--- config.mk ---
export PLATFORM = asap7
export DESIGN_NAME = instr_sequencer
export DESIGN_NICKNAME = d
export VERILOG_FILES = /design/src/rtl/instr_sequencer.sv
export SDC_FILE = /design/constraint.sdc
export NUM_CORES = 1
export LEC_CHECK = 0
export BUFFER_PORTS_ARGS = -buffer_cell BUFx2_ASAP7_75t_R
export CORE_MARGIN = 1.5
export CORE_UTILIZATION = 56
export CORNER = TC
export CTS_BUF_LIST = BUFx4_ASAP7_75t_R BUFx8_ASAP7_75t_R
export DETAILED_ROUTE_END_ITERATION = 8
export HOLD_SLACK_MARGIN = 3.0
export PLACE_DENSITY = 0.94
export SLEW_MARGIN = 20
export SYNTH_ARGS = -nofsm -noshare
export SYNTH_HDL_FRONTEND = slang
export SYNTH_SLANG_ARGS = --single-unit
export TNS_END_PERCENT = 5
--- constraint.sdc ---
# times in ps, capacitances in fF
create_clock -name CLK -period 480 [get_ports CLK]
set_input_delay 96 -clock CLK [delete_from_list [all_inputs] [get_ports CLK]]
set_output_delay 96 -clock CLK [all_outputs]
set_load 2 [all_outputs]
--- src/rtl/instr_sequencer.sv ---
// ============================================================================
// Module   : instr_sequencer
// Function : PDP-8 major-state sequencer (fetch/defer/autoindex/execute) that
//            issues memory handshakes and datapath load/select strobes.
// Revision : 1.0  initial release
// ============================================================================
`default_nettype none

module instr_sequencer (
  input  logic       CLK,
  input  logic       RESET,
  input  logic       RUN,
  input  logic       AAND,
  input  logic       TAD,
  input  logic       ISZ,
  input  logic       DCA,
  input  logic       JMS,
  input  logic       JMP,
  input  logic       IOT,
  input  logic       OPR,
  input  logic       IND,
  input  logic       PPIND,
  input  logic       MEMACK,
  input  logic       ISZCARRY,
  input  logic       IOTACK,
  output logic       MEMREQ,
  output logic       MEMWR,
  output logic       MASEL,
  output logic [1:0] WDSEL,
  output logic       LDIR,
  output logic       LDMD,
  output logic       LDEA,
  output logic [1:0] EASEL,
  output logic       INCPC,
  output logic       LDPC,
  output logic       ANDSTB,
  output logic       TADSTB,
  output logic       CLRAC,
  output logic       OPRSTB,
  output logic       IOTREQ,
  output logic [3:0] STATE
);

  typedef enum logic [3:0] {
    S_IDLE    = 4'd0,
    S_FETCH   = 4'd1,
    S_DECODE  = 4'd2,
    S_DEFER   = 4'd3,
    S_AUTOINC = 4'd4,
    S_EXEC    = 4'd5,
    S_ISZW    = 4'd6,
    S_JMS2    = 4'd7,
    S_OPRX    = 4'd8,
    S_IOTX    = 4'd9
  } state_t;

  state_t state_q;
  state_t state_d;
  state_t w_end_state;
  logic   w_mem_ack;
  logic   w_iot_ack;

  // Acknowledges arriving while reset is sampled must not fire any strobe.
  assign w_mem_ack   = MEMACK & ~RESET;
  assign w_iot_ack   = IOTACK & ~RESET;
  assign w_end_state = RUN ? S_FETCH : S_IDLE;
  assign STATE       = state_q;

  always_ff @(posedge CLK) begin
    if (RESET) begin
      state_q <= S_IDLE;
    end else begin
      state_q <= state_d;
    end
  end

  always_comb begin
    state_d = state_q;
    MEMREQ  = 1'b0;
    MEMWR   = 1'b0;
    MASEL   = 1'b0;
    WDSEL   = 2'd0;
    LDIR    = 1'b0;
    LDMD    = 1'b0;
    LDEA    = 1'b0;
    EASEL   = 2'd0;
    INCPC   = 1'b0;
    LDPC    = 1'b0;
    ANDSTB  = 1'b0;
    TADSTB  = 1'b0;
    CLRAC   = 1'b0;
    OPRSTB  = 1'b0;
    IOTREQ  = 1'b0;

    case (state_q)
      S_IDLE: begin
        if (RUN) state_d = S_FETCH;
      end

      S_FETCH: begin
        MEMREQ = 1'b1;
        if (w_mem_ack) begin
          LDIR    = 1'b1;
          INCPC   = 1'b1;
          state_d = S_DECODE;
        end
      end

      S_DECODE: begin
        LDEA = 1'b1;
        if (OPR) begin
          state_d = S_OPRX;
        end else if (IOT) begin
          state_d = S_IOTX;
        end else if (IND || PPIND) begin
          state_d = S_DEFER;
        end else if (JMP) begin
          // Direct EA is combinational, so PC can take it on this same edge.
          LDPC    = 1'b1;
          state_d = w_end_state;
        end else begin
          state_d = S_EXEC;
        end
      end

      S_DEFER: begin
        MEMREQ = 1'b1;
        MASEL  = 1'b1;
        if (w_mem_ack) begin
          LDMD = 1'b1;
          if (PPIND) begin
            state_d = S_AUTOINC;
          end else begin
            LDEA    = 1'b1;
            EASEL   = 2'd1;
            state_d = S_EXEC;
          end
        end
      end

      S_AUTOINC: begin
        MEMREQ = 1'b1;
        MEMWR  = 1'b1;
        MASEL  = 1'b1;
        if (w_mem_ack) begin
          LDEA    = 1'b1;
          EASEL   = 2'd2;
          state_d = S_EXEC;
        end
      end

      S_EXEC: begin
        if (JMP) begin
          LDPC    = 1'b1;
          state_d = w_end_state;
        end else if (AAND || TAD) begin
          MEMREQ = 1'b1;
          MASEL  = 1'b1;
          if (w_mem_ack) begin
            LDMD    = 1'b1;
            ANDSTB  = AAND;
            TADSTB  = TAD;
            state_d = w_end_state;
          end
        end else if (ISZ) begin
          MEMREQ = 1'b1;
          MASEL  = 1'b1;
          if (w_mem_ack) begin
            LDMD    = 1'b1;
            state_d = S_ISZW;
          end
        end else if (DCA) begin
          MEMREQ = 1'b1;
          MEMWR  = 1'b1;
          MASEL  = 1'b1;
          WDSEL  = 2'd1;
          if (w_mem_ack) begin
            CLRAC   = 1'b1;
            state_d = w_end_state;
          end
        end else if (JMS) begin
          MEMREQ = 1'b1;
          MEMWR  = 1'b1;
          MASEL  = 1'b1;
          WDSEL  = 2'd2;
          if (w_mem_ack) begin
            LDPC    = 1'b1;
            state_d = S_JMS2;
          end
        end else begin
          state_d = w_end_state;
        end
      end

      S_ISZW: begin
        MEMREQ = 1'b1;
        MEMWR  = 1'b1;
        MASEL  = 1'b1;
        if (w_mem_ack) begin
          INCPC   = ISZCARRY;
          state_d = w_end_state;
        end
      end

      S_JMS2: begin
        INCPC   = 1'b1;
        state_d = w_end_state;
      end

      S_OPRX: begin
        OPRSTB  = 1'b1;
        state_d = w_end_state;
      end

      S_IOTX: begin
        IOTREQ = 1'b1;
        if (w_iot_ack) state_d = w_end_state;
      end

      default: begin
        state_d = S_IDLE;
      end
    endcase
  end

endmodule

`default_nettype wire

==> metrics.md, run 1 <==
| Metric | Value |
|---|---|
| Outcome | finished clean |
| Min cycle time layout | 415 ps |
| Count of different cell masters after synthesis | 29 |
| Via density | 7.32 |
| Layout net count | 170 |
| GR Overflow Total | 0 |
| Hold Startpoint | RESET |
| Clock root cell | BUFx4 |
| RR Endpoint | STATE[1] |
| RSZ-0062 raised after global routing | no |
| Max Fanout on Critical Path | 16 |
| WL final | about 360 µm |
| Pre-antenna DRT Iters | 3 |
| Post-Synthesis Cell Area | around 13 µm² |
| Hold Path Class | in2reg |
| Ant diodes | 0 |
| Hold buffers post-CTS | 0 |
| Post-CTS Resized | 0 |
| Final setup fails | 0 |
| Largest net degree at the start of global routing | 18 |
| Async SR Flop Fraction | 0% |
| Routed Antenna Nets | 0 |
| Max FFs per register | 4 |
| Most Crowded Layer GR | M3 |
| DRC viols | 0 |
| Fin cells | approximately 190 |
| Routed M3 length | between 150 and 200 µm |
| Syn Area/Cell | approximately 0.11 µm² |
| Hold path cells | 3 |
| GPL Wtd Cong | ~0.53 |
| Final worst path period share | a little under nine tenths |
| Crit Path Class | reg2out |
| Synth Register Bits | 4 |
| Critical path endpoint category | primary output |
| CP startpoint kind | flop |
| Worst-path clk slew | between 9 and 10 ps |
| Die H | between 7 and 8 µm |
| Hold EP | STATE[2] |
| Top Ports | 37 |
| Hpwl dp | approximately 290 µm |
| TNS Setup | 0 ps |
| Data arrival time of the worst path | approximately 320 ps |
| Most frequent cell after synthesis | AND3x1 |
| Adder-cell area share of the yosys netlist | 0% |
| Worst vdd ir | between 3 and 4 mV |
| Sequential share of the synthesized area | 8.78% |
| CTS tree | done |
| H-tree lvl count | 1 |
| Final Hold Violating Endpoints | 0 |
| Width of the die | ~7.9 µm |
| Final-report max-slew violation count | 0 |
| Maxcap violations | 0 |
| Post-CTS setup buffer count | 0 |
| Fmax | approximately 2400 MHz |
| IO buf count | 36 |
| Pwr dens | roughly 8500 nW/µm² |
| Layout area overhead | 20.4% |
| Placed cells | ~180 |
| Number of global-route vias before repair | ~1300 |
| Reg2Reg Depth | 5 |
| WP data required | ~380 ps |
| Core ar. | ~22 µm² |
| Slew @ Worst Pin | between 150 and 200 ps |
| Initial Utilization | approximately 60% |
| Core Rows | 17 |
| Leak | between 10 and 15 nW |
| First-pass GRT wire length | 588 µm |
| All-Layer GR Usage | 7.45% |
| Vias | between 1000 and 1500 |
| Reg2reg start | STATE[0] |
| M2 WL | approximately 95 µm |
| Main combinational cell family by area after synthesis | simple AND/OR/NAND/NOR gates |
| Syn. warnings | 1 |
| XOR/XNOR Fraction of Synth Area | 0% |
| M4 wire length | approximately 54 µm |
| Iter 0 DRT Violations | 86 |
| Syn_nets | 139 |
| Synth top area cells | DFFHQNx1 (8.8%), AND3x1 (8.6%), NOR2x1 (7.2%) |
| Reg2Reg Setup Slack | 168 ps |
| Final Util | 72.5% |
| Post-synthesis compound-gate area fraction | between 30 and 40% |
| Top FF cell, synth | DFFHQNx1 |
| Latest clock arrival within the worst-skew pair | 44 ps |
| Fraction of layout cells with a size suffix above 1 | 49.3% |
| TritonCTS buffer count | 3 |
| Num Clock Sinks | 4 |
| Worst hold slack | just under 100 ps |
| Commonest cells post-synth | AND3x1 (13), INVx1 (11), NOR2x1 (11) |
| Leading area contributor after synthesis | DFFHQNx1 |
| Grt M3 use | between 10% and 20% |
| Layout Skew | slightly above 0.8 ps |
| M4 Resource Use GR | between 2 and 3% |
| Worst relative slew slack | 51.5% |
| Simple-Gate Fraction of Synth Area | 40.5% |
| M2 Use GR | a little over an eighth |
| Cells after synthesis | between 100 and 150 |
| Die ar. | between 60 and 70 µm² |
| Post-synth top area share | under 10% |
| CTS Buffer Depth | 2 |
| WL/cell | ~1.9 µm |
## kinds of logic (layout without fill, tap and decap cells)
| group | count (synthesis) | count (layout) |
|---|---|---|
| AND/OR/NAND/NOR | 56 | 56 |
| flip-flops | 4 | 4 |
| buffers and inverters | 24 | 53 |
| AO/OA/AOI/OAI | 39 | 39 |
## how the worst max path moves through the flow
| stage | from | end | slack (ps) | depth (start not counted) |
|---|---|---|---|---|
| 6_report | STATE[0] | INCPC | 65 | 5 |
| 5_1_grt | STATE[0] | INCPC | 57 | 5 |
| 4_1_cts | STATE[0] | INCPC | 67 | 5 |
| 3_5_place_dp | RESET | INCPC | 96 | 7 |
| 3_3_place_gp | RESET | INCPC | 100 | 7 |
| 2_1_floorplan | RESET | INCPC | 134 | 6 |
## power by group
group / switching [W] / total [W] / internal (W)
sequential: 0.0000105 / 0.0000264 / 0.0000159
clock: 0.00000387 / 0.0000150 / 0.0000111
combinational: 0.0000485 / 0.0000952 / 0.0000467
total: 0.0000628 / 0.000136 / 0.0000736
## area by class of cell
class	count	area, µm²
inverters	13	0.671
flip-flops and latches	4	1.17
clock buffers	3	0.306
multi-input cells	95	10.1
repair buffers	37	2.71
fillers	134	6.07
well taps	34	0.991
## placed cells by master, fill, tap and decap left out
cell / count
OA21x2: 8
AND4x1: 4
DFFHQNx1: 4
BUFx4: 3
BUFx2: 36
OR2x2: 5
NOR2x1: 11
AND3x1: 13
AOI211x1: 1
AO32x1: 7
AND2x2: 7
AO211x2: 1
NAND2x1: 2
OR3x1: 5
AND5x2: 1
OA211x2: 6
OAI21x1: 2
AND5x1: 3
AO21x1: 8
AOI22x1: 1
OR4x1: 1
OR5x1: 2
AO221x1: 2
INVx1: 11
BUFx3: 1
AND4x2: 2
OA31x2: 3
INVx3: 1
INVx6: 1
## through the flow
step,total power (W),instance area [µm²],setup slack [ps]
6_report,0.000136,16.0,65.5
5_1_grt,0.000142,16.0,56.6
4_1_cts,0.000136,16.0,67.1
3_5_place_dp,0.000121,15.7,96.0
3_3_place_gp,0.000120,15.7,100
2_1_floorplan,0.000113,13.3,134
## layer usage
layer | part of all wire [%] | vias to the layer above
M1 | - | 522
M2 | 26 | 674
M3 | 51 | 140
M4 | 15 | 26
M5 | 7.0 | 0
M6 | 0 | 0
M7 | 0 | -
## critical path, cell delays in order (launching register included)
cell and delay (ps):
DFFHQNx1 115, AND3x1 63, AND2x2 28, AO32x1 24, OA21x2 22, BUFx2 21
Note: power is estimated with default switching activity, not from simulation.
==> run 2, diff against run 1 <==
- ABC_AREA: default -> 1
==> run 2 against run 1 <==
  * Hold slack got worse by 22 ps
  * Combinational power increased by 25%
  * Non-clock buffer count decreased by 1
  * Synthesized cell count increased by 4.1%
  * Final cell count increased by 5.9%
  * Via count decreased by 9.4%
  * Power increased by 19%
  * Die area about the same
  * First-iteration DRC count decreased by 66%
  * Global-route usage decreased by 0.63 points
  * Register-to-register slack improved by 54 ps
  * Sequential power increased by 5%
  * Critical path type unchanged
  * Largest power group unchanged
==> metrics.md, run 2 <==
| Metric | Value |
|---|---|
| Critical path endpoint category | primary output |
| Async SR Flop Fraction | 0% (unchanged) |
| TNS Setup | 0 ps (unchanged) |
| IO buf count | 36 (unchanged) |
| Worst hold slack | 76.2 ps (-22.4 ps) |
| Post-synth top area share | 15.1% (+6.4 points) |
| Comb power frac | 73.7% (+4.0 points) |
| Most frequent cells in the layout | BUFx2 (36), NOR2x1 (23), NAND2x1 (14) |
| Fraction of layout cells with a size suffix above 1 | 38.0% (-11 points) |
| Width of the die | 7.87 µm (about the same) |
| Layout area overhead | 26.6% |
| RSZ-0062 raised after global routing | no |
| Syn_nets | 144 (+3.6%) |
| GR Overflow Total | 0 (unchanged) |
| Main combinational cell family by area after synthesis | simple AND/OR/NAND/NOR gates |
| Top FF cell, synth | DFFHQNx1 |
| Via density | 6.26 (-14%) |
| Syn. warnings | 1 (unchanged) |
| Die H | 7.87 µm (about the same) |
| GPL Wtd Cong | 0.486 (-8.2%) |
| Top Ports | 37 (unchanged) |
| Simple-Gate Fraction of Synth Area | 57.9% (+17 points) |
| Flop pwr share | 17.0% (-2.3 points) |
| H-tree lvl count | 1 (unchanged) |
| Final Util | 75.5% (+3.0 points) |
| Fmax | 2410 MHz (-0.16%) |
| Worst vdd ir | 3.19 mV (-20%) |
| Number of global-route vias before repair | 1236 (-3.0%) |
| Placed cells | 194 (+6.0%) |
| Final-report max-slew violation count | 0 (unchanged) |
| Crit Path Class | reg2out |
| M2 WL | 102 µm (+7.4%) |
| Most frequent cell after synthesis | NOR2x1 |
| Core ar. | 22.3 µm² (+1.1%) |
| Post-CTS Resized | 0 (unchanged) |
| M4 wire length | 34 µm (-37%) |
| First-pass GRT wire length | 535 µm (-9.0%) |
| CTS tree | done |
| Leading area contributor after synthesis | NOR2x1 |
| Routed M3 length | 166 µm (-9.8%) |
| Synth top area cells | NOR2x1 (15%), OAI21x1 (9.6%), NAND2x1 (9.2%) |
| Vias | 1234 (-9.4%) |
| Post-Synthesis Cell Area | 13.3 µm² (+0.11%) |
| WP data required | 384 ps (about the same) |
| Max Fanout on Critical Path | 7 (-9) |
| Outcome | finished clean |
| CP startpoint kind | flop |
| XOR/XNOR Fraction of Synth Area | 0% (unchanged) |
| Switching Share | 55.3% (+9.2 points) |
| Worst setup margin | 64.8 ps (-0.644 ps) |
| Hold Path Class | in2reg |
| Iter 0 DRT Violations | 29 (-66%) |
| Latest clock arrival within the worst-skew pair | 44 ps (about the same) |
| Maxcap violations | 0 (unchanged) |
| Most common cell after layout, fill and taps aside | BUFx2 |
| CTS Buffer Depth | 2 (unchanged) |
| Post-CTS setup buffer count | 0 (unchanged) |
| Commonest cells post-synth | NOR2x1 (23), NAND2x1 (14), INVx1 (12) |
| Hpwl dp | 286 µm (-2.0%) |
| Final setup fails | 0 (unchanged) |
| DRC viols | 0 (unchanged) |
| M2 Use GR | 12.5% (-1.3 points) |
| Final Hold Violating Endpoints | 0 (unchanged) |
| Ant diodes | 0 (unchanged) |
| Syn Area/Cell | 0.104 µm² (-3.8%) |
| Pre-antenna DRT Iters | 2 (-1) |
| Synth Register Bits | 4 (unchanged) |
| Core Rows | 17 (unchanged) |
| Largest net degree at the start of global routing | 12 (-6) |
| Final worst path period share | 86.5% (+0.13 points) |
| Worst-path clk slew | 10 ps (about the same) |
| Slew @ Worst Pin | 85.0 ps (-70.2 ps) |
| Min cycle time layout | 415 ps (+0.644 ps) |
| Worst path max stage delay | 84 ps (-31 ps) |
| Leak | 14.5 nW (-0.81%) |
| Die ar. | 62.0 µm² (about the same) |
| Crit path max-delay cell type | DFFHQNx1 |
| Initial Utilization | 59.6% (-0.60 points) |
| Cells after synthesis | 128 (+4.1%) |
| Clock power share | 9.2% (-1.8 points) |
| P_sw | 0.0000895 W (+42%) |
| Pint | 0.0000724 W (-1.7%) |
| Sequential share of the synthesized area | 8.77% (-0.0096 points) |
| All-Layer GR Usage | 6.83% (-0.63 points) |
| Pwr dens | 9610 nW/µm² (+13%) |
| Layout net count | 181 (+6.5%) |
| M4 Resource Use GR | 2.48% (-0.28 points) |
| CP Cell Sequence | INVx6 -> NAND2x2 -> NOR3x2 -> INVx2 -> AO21x1 -> NAND2x1 -> OR3x1 -> BUFx2 |
| Routed Antenna Nets | 0 (unchanged) |
| Data arrival time of the worst path | 319 ps (about the same) |
| Grt M3 use | 15.1% (-0.94 points) |
| Clock root cell | BUFx4 |
| WL/cell | 1.65 µm (-15%) |
| Max FFs per register | 4 (unchanged) |
| Most Crowded Layer GR | M3 |
| Count of different cell masters after synthesis | 25 (-14%) |
| WL final | 325 µm (-9.5%) |
| Num Clock Sinks | 4 (unchanged) |
| TritonCTS buffer count | 3 (unchanged) |
| Layout Skew | 0.902 ps (+0.0911 ps) |
| Adder-cell area share of the yosys netlist | 0% (unchanged) |
| Setup slack at placement | 114 ps (+18.1 ps) |
| Fin cells | 197 (+5.9%) |
| Worst relative slew slack | 73.4% (+22 points) |
| Post-synthesis compound-gate area fraction | 23.1% (-13 points) |
| Hold buffers post-CTS | 0 (unchanged) |
==> run 2: changes by cell type after synthesis, moves of 5 or more <==
cell,before,now
AO32x1,7,1
AOI21x1,0,7
BUFx6f,6,1
NAND2x1,2,14
NOR2x1,11,23
OA211x2,6,0
OA21x2,8,3
OAI21x1,2,11
==> run 2: logic make-up after synthesis <==
group,count (synthesis)
buf+inv,22
compound gates,27
flops,4
simple gates,75
==> run 2: cell type report <==
cell class	count	area (µm²)
tap	34	0.991
sequential	4	1.17
inverter	18	0.977
timing repair buffer	36	2.62
multi-input combinational	102	10.8
clock buffer	3	0.306
fill	120	5.47
==> run 2: critical path, delay by kind of cell (launching register included) <==
kind | cells | cell delay, ps
AO/OA/AOI/OAI | 1 | 20
buffers and inverters | 3 | 61
flip-flops | 1 | 84
AND/OR/NAND/NOR | 4 | 108
==> run 2: power by group through the flow <==
stage | sequential, W | clock, W | combinational (W)
after floorplan | 0.0000263 | 0 | 0.0000972
after global placement | 0.0000275 | 0 | 0.000118
after detailed placement | 0.0000277 | 0 | 0.000120
after CTS | 0.0000275 | 0.0000151 | 0.000120
after global routing | 0.0000280 | 0.0000158 | 0.000125
final | 0.0000276 | 0.0000150 | 0.000119
==> run 2: path summary, 6_finish.rpt <==
| path | startpoint | end | cells past startpoint | slack (ps) |
|---|---|---|---|---|
| max reg2reg | STATE[0] | STATE[0] | 8 | 222 |
| max | STATE[0] | MEMREQ | 8 | 65 |
| min | RESET | STATE[3] | 2 | 76 |
| min reg2reg | STATE[0] | STATE[0] | 3 | 105 |
==> run 2: stage by stage <==
stage	power [W]	instance area, µm²
global route	0.000169	16.8
CTS	0.000162	16.8
floorplan	0.000123	13.3
detailed placement	0.000147	16.5
finish	0.000162	16.8
global placement	0.000145	16.5
==> run 2: layer usage <==
| layer | up-vias | share of wire (%) |
|---|---|---|
| M2 | 636 | 31 |
| M4 | 23 | 10 |
| M7 | - | 0 |
| M1 | 487 | - |
| M5 | 0 | 6.8 |
| M3 | 88 | 51 |
| M6 | 0 | 0 |
==> run 3, diff against run 2 <==
- CORE_UTILIZATION: 56 -> 50
- PLACE_DENSITY: 0.94 -> 0.8
==> run 3 against run 2 <==
  * Final cell count is 1.0% higher
  * Combinational power hardly changed
  * Maximum frequency is 0.58% higher
  * Largest power group unchanged
  * Clock skew is 0.051 ps higher
  * Highest routed layer unchanged
  * Clock power hardly changed
  * Via count is 4.9% lower
==> metrics.md, run 3 (synthesized netlist as in run 2, its figures left out) <==
| Metric | Value |
|---|---|
| Hold Path Class | in2reg |
| CTS Buffer Depth | 2 (unchanged) |
| Layout Skew | 0.953 ps (+0.0506 ps) |
| TritonCTS buffer count | 3 (unchanged) |
| Min cycle time layout | 413 ps (-2.41 ps) |
| Top Ports | 37 (unchanged) |
| Worst-path clk slew | 10 ps (about the same) |
| Largest net degree at the start of global routing | 12 (unchanged) |
| Final setup fails | 0 (unchanged) |
| Max Fanout on Critical Path | 7 (unchanged) |
| Latest clock arrival within the worst-skew pair | 44 ps (about the same) |
| Most common cell after layout, fill and taps aside | BUFx2 |
| Max FFs per register | 4 (unchanged) |
| TNS Setup | 0 ps (unchanged) |
| Leak | 14.5 nW (unchanged) |
| GPL Wtd Cong | 0.485 (-0.21%) |
| Worst hold slack | 76.9 ps (+0.682 ps) |
| First-pass GRT wire length | 516 µm (-3.6%) |
| Die H | 8.16 µm (+3.6%) |
| # fillers | 161 (+34%) |
| Core ar. | 24.9 µm² (+12%) |
| Pre-antenna DRT Iters | 2 (unchanged) |
| Clock root cell | BUFx4 |
| Slew @ Worst Pin | 85.9 ps (+0.826 ps) |
| Number of global-route vias before repair | 1154 (-6.6%) |
| Hold buffers post-CTS | 0 (unchanged) |
| Outcome | finished clean |
| Worst setup margin | 67.2 ps (+2.41 ps) |
| Die ar. | 66.5 µm² (+7.3%) |
| RSZ-0062 raised after global routing | no |
| Final-report max-slew violation count | 0 (unchanged) |
| Layout area overhead | 27.1% |
| Post-layout total power | 0.000161 W (-0.55%) |
| WL final | 311 µm (-4.3%) |
| Iter 0 DRT Violations | 5 (-83%) |
| WL/cell | 1.56 µm (-5.3%) |
| Via density | 5.90 (-5.8%) |
| Register area | 1.17 µm² (unchanged) |
| Post-CTS Resized | 0 (unchanged) |
| Critical path endpoint category | primary output |
| Vias | 1174 (-4.9%) |
| Width of the die | 8.16 µm (+3.6%) |
| Crit Path Class | reg2out |
| Most frequent cells in the layout | BUFx2 (36), NOR2x1 (23), NAND2x1 (14) |
| GR Overflow Total | 0 (unchanged) |
| Area of the multi-input gates | 10.8 µm² (unchanged) |
| H-tree lvl count | 1 (unchanged) |
| Layout net count | 181 (unchanged) |
| Final Hold Violating Endpoints | 0 (unchanged) |
| DRC viols | 0 (unchanged) |
| Num Clock Sinks | 4 (unchanged) |
| Worst vdd ir | 3.64 mV (+14%) |
| Worst relative slew slack | 73.2% (-0.26 points) |
| CTS tree | done |
| Fraction of layout cells with a size suffix above 1 | 38.0% (unchanged) |
| Routed Antenna Nets | 0 (unchanged) |
| IO buf count | 36 (unchanged) |
| Hpwl dp | 275 µm (-3.6%) |
| Ant diodes | 0 (unchanged) |
| Setup slack at placement | 115 ps (+0.461 ps) |
| Data arrival time of the worst path | 317 ps (-2 ps) |
| Initial Utilization | 53.3% (-6.3 points) |
| Pwr dens | 9530 nW/µm² (-0.89%) |
| Maxcap violations | 0 (unchanged) |
| Post-CTS setup buffer count | 0 (unchanged) |
| Core Rows | 18 (+1) |
| Final worst path period share | 86.0% (-0.50 points) |
| WP data required | 384 ps (about the same) |
| All-Layer GR Usage | 5.78% (-1.1 points) |
| Fmax | 2420 MHz (+0.58%) |
| CP startpoint kind | flop |
## run 3: cell counts in the layout (fill, tap and decap cells not counted)
No cell type changed its count.
## run 3: stage by stage
step	std cells	instance area (µm²)	utilization [%]
floorplan	128	13.3	-
global placement	196	16.6	66.5
detailed placement	196	16.6	66.5
CTS	199	16.9	67.8
global route	199	16.9	67.8
finish	199	16.9	67.8
## run 3: layout make-up
type	count	area share [%]
Multi-Input combinational cell	102	63.8
Timing Repair Buffer	36	15.5
Sequential cell	4	6.90
Tap cell	36	6.21
Inverter	18	5.78
Clock buffer	3	1.81
## run 3: metal layers
metal	GRT usage, %	vias up	part of all wire (%)	wire length [µm]
M7	0	-	0	0
M6	0	0	0	0
M5	2.42	0	6.4	20
M4	1.71	23	8.4	26
M3	11.8	67	47	147
M2	12.1	597	37	116
M1	-	487	-	-
## run 3: worst max-delay path, stage by stage (launching register included)
cell,delay [ps]
DFFHQNx1,84
INVx6,21
NAND2x2,29
NOR3x2,35
INVx2,17
AO21x1,20
NAND2x1,13
OR3x1,28
BUFx2,22
## run 3: path summary, 6_finish.rpt
check             cells past startpoint  startpoint  slack (ps)       end
hold / removal                        2       RESET          77  STATE[3]
setup / recovery                      8    STATE[0]          67     MASEL
hold reg to reg                       3    STATE[0]         103  STATE[0]
setup reg to reg                      8    STATE[0]         224  STATE[1]
## run 3: power breakdown
group | total [W] | internal, W | leakage (nW) | switching [W]
sequential | 0.0000273 | 0.0000174 | 0.900 | 0.00000993
clock | 0.0000152 | 0.0000111 | 0.358 | 0.00000411
combinational | 0.000118 | 0.0000439 | 13.3 | 0.0000746
